**src/rtl/scs8hd_bist_pkg.sv**
```systemverilog
// Shared types and golden model for the a32oi cell BIST controllers.
package scs8hd_bist_pkg;

   localparam int VEC_W   = 5;
   localparam int NUM_VEC = 32;

   typedef enum logic [1:0] {
      IDLE   = 2'd0,
      SETTLE = 2'd1,
      SAMPLE = 2'd2,
      DONE   = 2'd3
   } state_t;

   // Y = ~((A1&A2&A3)|(B1&B2)) with {A1,A2,A3,B1,B2} = v[4:0]
   function automatic logic a32oi_exp(input logic [VEC_W-1:0] v);
      return ~((v[4] & v[3] & v[2]) | (v[1] & v[0]));
   endfunction

endpackage

```
**src/rtl/scs8hd_bist_settle_cnt.sv**
```systemverilog
// Loadable down-counter with zero flag, shared by the cell BIST sequencers.
module scs8hd_bist_settle_cnt #(
   parameter int W = 4
) (
   input  logic         clk,
   input  logic         rst_n,
   input  logic         load,
   input  logic         dec,
   input  logic [W-1:0] load_val,
   output logic         zero
);

   logic [W-1:0] count;

   assign zero = (count == '0);

   always_ff @(posedge clk or negedge rst_n) begin
      if (!rst_n) begin
         count <= '0;
      end else if (load) begin
         count <= load_val;
      end else if (dec && !zero) begin
         count <= count - 1'b1;
      end
   end

endmodule

```
**src/rtl/scs8hd_a32oi_bist_ctrl.sv**
```systemverilog
// Exhaustive 32-vector BIST sequencer for one a32oi cell instance.
module scs8hd_a32oi_bist_ctrl
   import scs8hd_bist_pkg::*;
#(
   parameter int SETTLE_CYCLES = 2
) (
   input  logic             CLK,
   input  logic             RESETB,
   input  logic             start,
   input  logic             abort,
   input  logic             dut_y,
   output logic [VEC_W-1:0] dut_vec,
   output logic             busy,
   output logic             done,
   output logic             pass,
   output logic [5:0]       fail_cnt,
   output logic [VEC_W-1:0] first_fail_vec,
   output logic             first_fail_vld,
   output logic             aborted
);

   localparam logic [3:0] SETTLE_LD = 4'(SETTLE_CYCLES - 1);
   localparam logic [VEC_W-1:0] LAST_VEC = VEC_W'(NUM_VEC - 1);

   state_t           state;
   logic [VEC_W-1:0] vec;
   logic             cnt_zero;
   logic             miss;
   logic             run_abort;

   assign dut_vec   = vec;
   assign miss      = (dut_y != a32oi_exp(vec));
   assign run_abort = abort && (state == SETTLE || state == SAMPLE);

   // Reloaded outside SETTLE so every settle window starts full.
   scs8hd_bist_settle_cnt #(.W(4)) u_settle (
      .clk      (CLK),
      .rst_n    (RESETB),
      .load     (state != SETTLE),
      .dec      (state == SETTLE),
      .load_val (SETTLE_LD),
      .zero     (cnt_zero)
   );

   always_ff @(posedge CLK or negedge RESETB) begin
      if (!RESETB) begin
         state          <= IDLE;
         vec            <= '0;
         busy           <= 1'b0;
         done           <= 1'b0;
         pass           <= 1'b0;
         fail_cnt       <= '0;
         first_fail_vec <= '0;
         first_fail_vld <= 1'b0;
         aborted        <= 1'b0;
      end else begin
         done <= 1'b0;
         if (run_abort) begin
            state   <= IDLE;
            vec     <= '0;
            busy    <= 1'b0;
            aborted <= 1'b1;
         end else begin
            unique case (state)
               IDLE: begin
                  if (start && !abort) begin
                     state          <= SETTLE;
                     vec            <= '0;
                     busy           <= 1'b1;
                     pass           <= 1'b0;
                     fail_cnt       <= '0;
                     first_fail_vec <= '0;
                     first_fail_vld <= 1'b0;
                     aborted        <= 1'b0;
                  end
               end
               SETTLE: begin
                  if (cnt_zero) state <= SAMPLE;
               end
               SAMPLE: begin
                  if (miss) begin
                     fail_cnt <= fail_cnt + 6'd1;
                     if (!first_fail_vld) begin
                        first_fail_vec <= vec;
                        first_fail_vld <= 1'b1;
                     end
                  end
                  if (vec == LAST_VEC) begin
                     state <= DONE;
                  end else begin
                     vec   <= vec + 1'b1;
                     state <= SETTLE;
                  end
               end
               DONE: begin
                  done  <= 1'b1;
                  pass  <= (fail_cnt == 6'd0);
                  busy  <= 1'b0;
                  vec   <= '0;
                  state <= IDLE;
               end
               default: state <= IDLE;
            endcase
         end
      end
   end

endmodule
```
**config.mk**
```make
export PLATFORM = asap7
export DESIGN_NAME = scs8hd_a32oi_bist_ctrl
export DESIGN_NICKNAME = d
export VERILOG_FILES = /design/src/rtl/scs8hd_bist_pkg.sv /design/src/rtl/scs8hd_bist_settle_cnt.sv /design/src/rtl/scs8hd_a32oi_bist_ctrl.sv
export SDC_FILE = /design/constraint.sdc
export NUM_CORES = 1
export LEC_CHECK = 0
export BUFFER_PORTS_ARGS = -buffer_cell BUFx2_ASAP7_75t_R
export CAP_MARGIN = 20
export CORE_MARGIN = 2
export CORE_UTILIZATION = 63
export CORNER = TC
export CTS_BUF_LIST = BUFx8_ASAP7_75t_R
export DETAILED_ROUTE_END_ITERATION = 10
export PLACE_DENSITY = 0.91
export SYNTH_ARGS = -nofsm -noshare
export SYNTH_HDL_FRONTEND = slang
export SYNTH_SLANG_ARGS = --single-unit
```
**constraint.sdc**
```tcl
# times in ps, capacitances in fF
create_clock -name CLK -period 490 [get_ports CLK]
set_input_delay 98 -clock CLK [delete_from_list [all_inputs] [get_ports CLK]]
set_output_delay 98 -clock CLK [all_outputs]
set_load 0.5 [all_outputs]
```
==> results of run 1 <==
-- power by group through the flow --
| stage | registers (mW) | clock network, mW | logic (mW) |
|---|---|---|---|
| after floorplan | 0.0654 | 0 | 0.0409 |
| after global placement | 0.0697 | 0 | 0.0481 |
| after detailed placement | 0.0703 | 0 | 0.0493 |
| after CTS | 0.0692 | 0.0434 | 0.0495 |
| after global routing | 0.0700 | 0.0454 | 0.0519 |
| final | 0.0691 | 0.0433 | 0.0491 |
-- final cells by class --
| type | count | share of cell area (%) |
|---|---|---|
| Clock inverter | 1 | 0.328 |
| Multi-Input combinational cell | 93 | 38.5 |
| Sequential cell | 27 | 38.4 |
| Timing Repair Buffer | 25 | 6.84 |
| Inverter | 29 | 4.87 |
| Clock buffer | 3 | 1.97 |
| Tap cell | 42 | 4.60 |
| Tie cell | 27 | 4.43 |
-- metrics by stage --
stage / cells / worst slack, ps / util (%) / area (um^2) / hold WS, ps
floorplan: 182 / 219 / - / 23.6 / 56.7
global placement: 243 / 199 / 78.0 / 26.0 / 59.0
detailed placement: 243 / 195 / 78.0 / 26.0 / 60.4
CTS: 247 / 196 / 79.8 / 26.6 / 60.7
global route: 247 / 186 / 79.8 / 26.6 / 63.1
finish: 247 / 194 / 79.8 / 26.6 / 60.8
-- path summary, 6_finish.rpt --
kind                                           to  slack, ps
worst max-delay path                   dut_vec[1]        194
max in group asynchronous                state[1]        398
worst max register to register         dut_vec[1]        194
min in group asynchronous             fail_cnt[1]         67
worst min register to register  u_settle.count[1]         61
worst min-delay path            u_settle.count[1]         61
-- cell usage in the layout (no fill, tap or decap), types with 3 or more instances in the layout --
cell type	instances
AND2x2	3
AND3x1	5
AO21x1	12
AO32x1	7
AOI21x1	4
BUFx2	25
BUFx8	3
DFFASRHQNx1	27
INVx1	28
NAND2x1	8
NOR2x1	9
OA211x2	3
OA21x2	7
OA31x2	3
OAI21x1	5
OR2x2	4
OR3x1	6
TIEHIx1	27
-- metal layers --
layer / vias up / routed length (um)
M5: 2 / 14
M4: 18 / 50
M1: 600 / -
M3: 136 / 220
M2: 836 / 151
M6: 0 / 0
M7: - / 0
-- critical path: stages (launching register included) --
cell         delay, ps
DFFASRHQNx1        102
INVx1               52
AND5x1              48
OR3x1               31
OR3x1               23
OA21x2              22
-- flip-flops by register name, indices dropped and copies added (netlist names) --
register and flops:
busy 1, first_fail_vec 5, pass 1, fail_cnt 6, aborted 1, dut_vec 5, done 1, state 2
first_fail_vld 1, u_settle.count 4
-- kinds of logic (layout without fill, tap and decap cells) --
| logic type | count (synthesis) | after routing |
|---|---|---|
| simple gates | 47 | 47 |
| other cells | 1 | 27 |
| compound gates | 45 | 45 |
| xor+xnor | 1 | 1 |
| flops | 27 | 27 |
| buf+inv | 35 | 58 |
==> impl_metrics.json, run 1 <==
{
  "status": "completed",
  "yosys_warnings": 1,
  "grt_pass1_wl_um": 714,
  "internal_power_uw": 102,
  "use_m3_pct": 11.0,
  "synth-adder-area-share_pct": 0,
  "start_util_pct": 67.4,
  "grt_pass1_vias": 1446,
  "insertedDiodeCount": 0,
  "yosysTopAreaCellShare_pct": 45.5,
  "synth_comb_area_leader": "compound AO/OA/AOI/OAI gates",
  "reg2reg_depth": 5,
  "clock_sinks": 27,
  "drtIter0Drc": 92,
  "worstPathArrival_ps": 327,
  "regToRegStartpoint": "state[1]",
  "start_kind": "flop",
  "h-tree-depth": 1,
  "path_clk_slew_ps": 19,
  "wl_per_cell_um": 1.77,
  "synth.largest_area_cell": "DFFASRHQNx1",
  "die-area_um2": 99.5,
  "clk_latency_ps": 47,
  "synthToLayoutAreaGrowth_pct": 18.5,
  "regArea_um2": 10.2,
  "cts_tree": "done",
  "min-delay-start": "u_settle.count[1]",
  "max-vdd-ir-drop_uv": 4900,
  "synth_cell_type_count": 35,
  "syn_area_per_cell_um2": 0.144,
  "numCtsBuffers": 3,
  "fmax_mhz": 3380,
  "tns_ps": 0,
  "synthSimpleGateAreaFrac_pct": 21.5,
  "gr-total-overflow": 0,
  "synth_ff_type": "DFFASRHQNx1",
  "grt_use_m4_pct": 1.67,
  "setup_viol": 0,
  "num-fill-cells": 152,
  "first_pass_iters": 3,
  "gp_congestion": 0.517,
  "worstPathRequired_ps": 521,
  "synth_compound_area_share_pct": 23.5,
  "multi_input_area_um2": 10.3,
  "endpoint_kind": "flop",
  "synth-seq-cells": 27,
  "wirelength_um": 437,
  "postCtsHoldBufs": 0,
  "yosysMostFrequentCell": "INVx1",
  "switching_share_pct": 36.6,
  "cts_setup_buffers": 0,
  "rsz0062_at_grt": "false",
  "routed_via_density": 6.45,
  "m2_usage_pct": 12.1,
  "synthTopCellsByArea": "DFFASRHQNx1, INVx1, AO21x1, AO32x1, NOR2x1",
  "row_count": 21,
  "finClkSkew_ps": 2.57,
  "track_usage_pct": 5.42,
  "min_path_type": "flop to flop",
  "synthCells": 156,
  "finalCritPeriodShare_pct": 60.4,
  "cts_resized": 0,
  "p_sw_uw": 59.1,
  "slew_headroom_pct": 64.0,
  "cellLeakagePower_nw": 18.1,
  "nets": 211,
  "combPwrFrac_pct": 30.4,
  "worst_pin_slew_ps": 115,
  "post-route-min-period_ps": 296,
  "portBuffers": 25,
  "power.density_nw_per_um2": 6070,
  "drtAntennaViolNets": 0,
  "top_usage_layer": "M2",
  "core_area_um2": 33.4,
  "crit_fanout": 14,
  "async_flop_share_pct": 100,
  "grt_max_degree": 28,
  "max-clock-path-buffers": 2,
  "whs_path_depth": 1,
  "cts-root-buf": "BUFx8",
  "io_pins": 26,
  "finalHoldViolations": 0,
  "path_class": "flop to flop",
  "seq_area_frac_synth_pct": 45.5,
  "power.share.clock_pct": 26.8,
  "maxSlewViolCount": 0,
  "dr_total_vias": 1592,
  "syn_area_um2": 22.5,
  "drc": 0,
  "dp_hpwl_um": 348,
  "die_w_um": 9.97,
  "fp.dieH_um": 9.97,
  "seq_power_share_pct": 42.8,
  "drive_above_1_share_pct": 27.8,
  "critPathLaunch": "state[1]",
  "synth_commonest_cells": "INVx1, DFFASRHQNx1, AO21x1",
  "drv_cap": 0,
  "totalPowerFinal_uw": 162,
  "synth_xor_area_share_pct": 0.713
}
(Power assumes the default switching activity.)
==> inputs of run 2 (changes only) <==
--- a/config.mk
+++ b/config.mk
@@ -8,11 +8,11 @@
 export BUFFER_PORTS_ARGS = -buffer_cell BUFx2_ASAP7_75t_R
 export CAP_MARGIN = 20
 export CORE_MARGIN = 2
-export CORE_UTILIZATION = 63
+export CORE_UTILIZATION = 59
 export CORNER = TC
 export CTS_BUF_LIST = BUFx8_ASAP7_75t_R
 export DETAILED_ROUTE_END_ITERATION = 10
-export PLACE_DENSITY = 0.91
+export PLACE_DENSITY = 0.86
 export SYNTH_ARGS = -nofsm -noshare
 export SYNTH_HDL_FRONTEND = slang
 export SYNTH_SLANG_ARGS = --single-unit
==> constraint.sdc (replaced) <==
# times in ps, capacitances in fF
create_clock -name CLK -period 300 [get_ports CLK]
set_input_delay 60 -clock CLK [delete_from_list [all_inputs] [get_ports CLK]]
set_output_delay 60 -clock CLK [all_outputs]
set_load 0.5 [all_outputs]
==> run 2 against run 1 <==
Compared with the run above: final area increased by 0.88%; cell count up 1.6%; combinational power rose by 67%; clock power grew 61%; worst hold slack got worse by 32 ps; sequential power increased by 61%; register-to-register slack worse by 170 ps; largest cell class unchanged; largest power group unchanged.
==> impl_metrics.json, run 2 (synthesized netlist as in run 1, its figures left out) <==
{
  "cts_resized": 0,
  "totalPowerFinal_uw": 263,
  "nets": 213,
  "dr_total_vias": 1570,
  "final_cell_mix": "INVx1, DFFASRHQNx1, TIEHIx1, BUFx2, AO21x1",
  "cts_setup_buffers": 0,
  "dp_hpwl_um": 337,
  "drv_cap": 0,
  "path_class": "flop to flop",
  "wl_m3_um": 201,
  "fin_ws_ps": 28.9,
  "finalHoldViolations": 0,
  "worstPathArrival_ps": 301,
  "insertedDiodeCount": 0,
  "final_cells": 251,
  "portBuffers": 25,
  "dp_slack_ps": 32.6,
  "cp_cell_sequence": "NOR3x2, OA21x2, OR2x6, OAI21x1, OA31x2",
  "start_kind": "flop",
  "cellLeakagePower_nw": 18.4,
  "cp_num_cells": 5,
  "final_util_pct": 74.1,
  "regMostFlops": "fail_cnt",
  "drc": 0,
  "clk_latency_ps": 47,
  "die_w_um": 10.2,
  "clock_sinks": 27,
  "wirelength_um": 413,
  "wl_per_cell_um": 1.65,
  "die-area_um2": 103,
  "tns_ps": 0,
  "critPathLaunch": "dut_vec[2]",
  "start_util_pct": 62.0,
  "status": "completed",
  "regToRegStartpoint": "dut_vec[2]",
  "rsz0062_at_grt": "false",
  "fp.dieH_um": 10.2,
  "grt_pass1_vias": 1467,
  "h-tree-depth": 1,
  "wl_m2_um": 157,
  "core_area_um2": 36.2,
  "worstPathRequired_ps": 330,
  "numCtsBuffers": 3,
  "first_pass_iters": 3,
  "max-clock-path-buffers": 2,
  "postCtsHoldBufs": 0,
  "maxSlewViolCount": 0,
  "finalCritPeriodShare_pct": 90.4,
  "cts_tree": "done",
  "slew_headroom_pct": 64.7,
  "gp_congestion": 0.512,
  "finalInstanceArea_um2": 26.9,
  "dp.cells": 247,
  "slowest_stage": "DFFASRHQNx1",
  "row_count": 22,
  "drive_above_1_share_pct": 28.5,
  "hold_slack_ps": 28.9,
  "synthToLayoutAreaGrowth_pct": 19.5,
  "crit_family": "compound AO/OA/AOI/OAI gates",
  "num-fill-cells": 191,
  "fmax_mhz": 3690,
  "cpPeakStageDelay_ps": 92,
  "finClkSkew_ps": 2.84,
  "grt_max_degree": 28,
  "power.density_nw_per_um2": 9780,
  "path_buf_inv": 0,
  "track_usage_pct": 5.11,
  "grt_pass1_wl_um": 701,
  "crit_fanout": 7,
  "r2r_slack_ps": 29,
  "dr_wl_m4_um": 43,
  "gr-total-overflow": 0,
  "cts-root-buf": "BUFx8",
  "io_pins": 26,
  "setup_viol": 0,
  "largest_reg_flops": 6,
  "post-route-min-period_ps": 271,
  "drtIter0Drc": 12,
  "path_clk_slew_ps": 19,
  "endpoint_kind": "flop",
  "final_common_cell": "INVx1",
  "dpl_cell_area_um2": 26.3,
  "r2r-end": "fail_cnt[4]",
  "max-vdd-ir-drop_uv": 3220,
  "drtAntennaViolNets": 0,
  "worst_pin_slew_ps": 113,
  "min_path_type": "input pin to asynchronous set/reset pin",
  "reg2reg_depth": 5,
  "routed_via_density": 6.25
}
==> run 2: cell count changes in the layout (fill, tap and decap cells not counted), sizes merged <==
cell / delta
BUF: +2
==> run 2: area by class of cell <==
cell class              count  area (um^2)  area share, %
flip-flops and latches     27         10.2           38.1
repair buffers             27         2.00           7.43
well taps                  44         1.28           4.77
clock inverters             1       0.0875          0.326
tie cells                  27         1.18           4.40
multi-input cells          93         10.3           38.2
clock buffers               3        0.525           1.95
inverters                  29         1.30           4.83
==> run 2: worst max path at each step <==
stage                        endpoint  slack, ps
after CTS                 fail_cnt[4]         30
final                     fail_cnt[4]         29
after global placement    fail_cnt[4]         35
after global routing      fail_cnt[5]         24
after floorplan           fail_cnt[4]         54
after detailed placement  fail_cnt[2]         33
==> run 2: where the power goes <==
group	internal, mW	switching, mW
registers	0.0904	0.0208
logic	0.0419	0.0402
clock network	0.0359	0.0336
==> run 2: layer usage <==
metal | global-route usage, % | part of all wire, %
M6 | 0 | 0
M4 | 1.48 | 10
M7 | 0 | 0
M3 | 10.1 | 49
M2 | 12.1 | 38
M5 | 1.07 | 2.7
==> inputs of run 3 (changes only) <==
--- a/config.mk
+++ b/config.mk
@@ -13,6 +13,7 @@
 export CTS_BUF_LIST = BUFx8_ASAP7_75t_R
 export DETAILED_ROUTE_END_ITERATION = 10
 export PLACE_DENSITY = 0.86
+export REMOVE_ABC_BUFFERS = 1
 export SYNTH_ARGS = -nofsm -noshare
 export SYNTH_HDL_FRONTEND = slang
 export SYNTH_SLANG_ARGS = --single-unit
==> run 3 against run 2 <==
Compared with the run above: sequential cell count unchanged; sequential share of layout area up 0.062 points; count of clock-buffer cells in the layout unchanged; combinational power about the same; via count up 4.8%; register-to-register slack about the same; first-iteration DRC count up 130%; worst setup slack better by 0.72 ps; largest cell class unchanged.
==> impl_metrics.json, run 3 (synthesized netlist as in run 1, its figures left out) <==
{
  "cts_tree": "done",
  "routed_via_density": 6.55,
  "drc": 0,
  "finalHoldViolations": 0,
  "grt_max_degree": 28,
  "largest_reg_flops": 6,
  "status": "completed",
  "power.density_nw_per_um2": 9720,
  "combPwrFrac_pct": 31.6,
  "clk_latency_ps": 48,
  "cp_cell_sequence": "NOR3x2, OA21x2, OR2x6, OAI21x1, OA31x2",
  "die_w_um": 10.2,
  "worstPathArrival_ps": 301,
  "cellLeakagePower_nw": 18.3,
  "setup_viol": 0,
  "grt_use_m4_pct": 1.68,
  "gr-total-overflow": 0,
  "slowest_stage": "DFFASRHQNx1",
  "internal_power_uw": 167,
  "clock_sinks": 27,
  "dp_hpwl_um": 348,
  "path_class": "flop to flop",
  "multi_input_area_um2": 10.3,
  "track_usage_pct": 5.23,
  "path_clk_slew_ps": 20,
  "cts-root-buf": "BUFx8",
  "grt_pass1_wl_um": 702,
  "insertedDiodeCount": 0,
  "start_kind": "flop",
  "finClkSkew_ps": 2.75,
  "final_common_cell": "INVx1",
  "worstPathRequired_ps": 331,
  "first_pass_iters": 4,
  "synthToLayoutAreaGrowth_pct": 19.3,
  "die-area_um2": 103,
  "max-clock-path-buffers": 2,
  "power.share.clock_pct": 25.7,
  "drv_cap": 0,
  "io_pins": 26,
  "drive_above_1_share_pct": 28.0,
  "regMostFlops": "fail_cnt",
  "worst_pin_slew_ps": 121,
  "wl_per_cell_um": 1.71,
  "max-vdd-ir-drop_uv": 3460,
  "seq_power_share_pct": 42.6,
  "cts_setup_buffers": 0,
  "core_area_um2": 36.2,
  "dp.cells": 247,
  "tns_ps": 0,
  "numCtsBuffers": 3,
  "drtAntennaViolNets": 0,
  "finalCritPeriodShare_pct": 90.1,
  "gp_congestion": 0.493,
  "slew_headroom_pct": 62.2,
  "h-tree-depth": 1,
  "dr_total_vias": 1645,
  "cts_resized": 0,
  "drtIter0Drc": 27,
  "fp.dieH_um": 10.2,
  "fmax_mhz": 3700,
  "endpoint_kind": "flop",
  "final_cells": 251,
  "wirelength_um": 428,
  "top_usage_layer": "M2",
  "totalPowerFinal_uw": 261,
  "row_count": 22,
  "use_m3_pct": 10.9,
  "p_sw_uw": 93.5,
  "postCtsHoldBufs": 0,
  "m2_usage_pct": 11.2,
  "start_util_pct": 62.0,
  "regArea_um2": 10.2,
  "fin_ws_ps": 29.6,
  "num-fill-cells": 197,
  "grt_pass1_vias": 1512,
  "crit_fanout": 7,
  "path_buf_inv": 0,
  "final_util_pct": 74.0,
  "post-route-min-period_ps": 270,
  "final_cell_mix": "INVx1, DFFASRHQNx1, TIEHIx1, BUFx2, AO21x1",
  "switching_share_pct": 35.9,
  "nets": 213,
  "cpPeakStageDelay_ps": 91,
  "dp_slack_ps": 34.3,
  "maxSlewViolCount": 0,
  "rsz0062_at_grt": "false",
  "min_path_type": "input pin to asynchronous set/reset pin",
  "portBuffers": 25,
  "crit_family": "compound AO/OA/AOI/OAI gates"
}
-- run 3: cell types whose count changed in the layout (fill, tap and decap cells not counted) --
cell,previous run,this run
INVx1,28,29
INVx4,1,0
-- run 3: power groups by stage --
stage                     Combinational, mW  Clock, mW  Sequential [mW]
after CTS                            0.0833     0.0674            0.111
after floorplan                      0.0577          0            0.111
after detailed placement             0.0829          0            0.113
after global placement               0.0813          0            0.112
final                                0.0825     0.0671            0.111
after global routing                 0.0875     0.0706            0.112
-- run 3: metrics by stage --
stage,hold WS [ps],cell area (um^2)
floorplan,38.8,23.0
global placement,58.8,26.3
detailed placement,59.9,26.3
CTS,31.6,26.8
global route,29.5,26.8
finish,27.5,26.8
-- run 3: layer usage --
layer  routed length, um  part of all wire [%]
M2                   152                    36
M3                   219                    51
M4                    43                    10
M5                    13                   3.0
M6                     0                     0
M7                     0                     0
-- run 3: worst paths after layout --
kind	from	to	slack (ps)	depth (start not counted)
worst max register to register	dut_vec[2]	fail_cnt[4]	30	5
worst min register to register	u_settle.count[3]	u_settle.count[3]	60	1
max in group asynchronous	RESETB	first_fail_vec[1]	243	1
worst max-delay path	dut_vec[2]	fail_cnt[4]	30	5
worst min-delay path	RESETB	u_settle.count[0]	28	1
min in group CLK	abort	state[0]	32	2
-- run 3: area by class of cell --
| type | count | area share, % |
|---|---|---|
| clock inverters | 1 | 0.163 |
| flip-flops and latches | 27 | 38.2 |
| inverters | 29 | 4.84 |
| multi-input cells | 93 | 38.3 |
| repair buffers | 27 | 7.45 |
| clock buffers | 3 | 1.96 |
| well taps | 44 | 4.78 |
| tie cells | 27 | 4.40 |
-- run 3: worst register-to-register path, stage by stage (launching register included) --
cell	delay, ps
DFFASRHQNx1	91
NOR3x2	31
OA21x2	35
OR2x6	29
OAI21x1	30
OA31x2	38
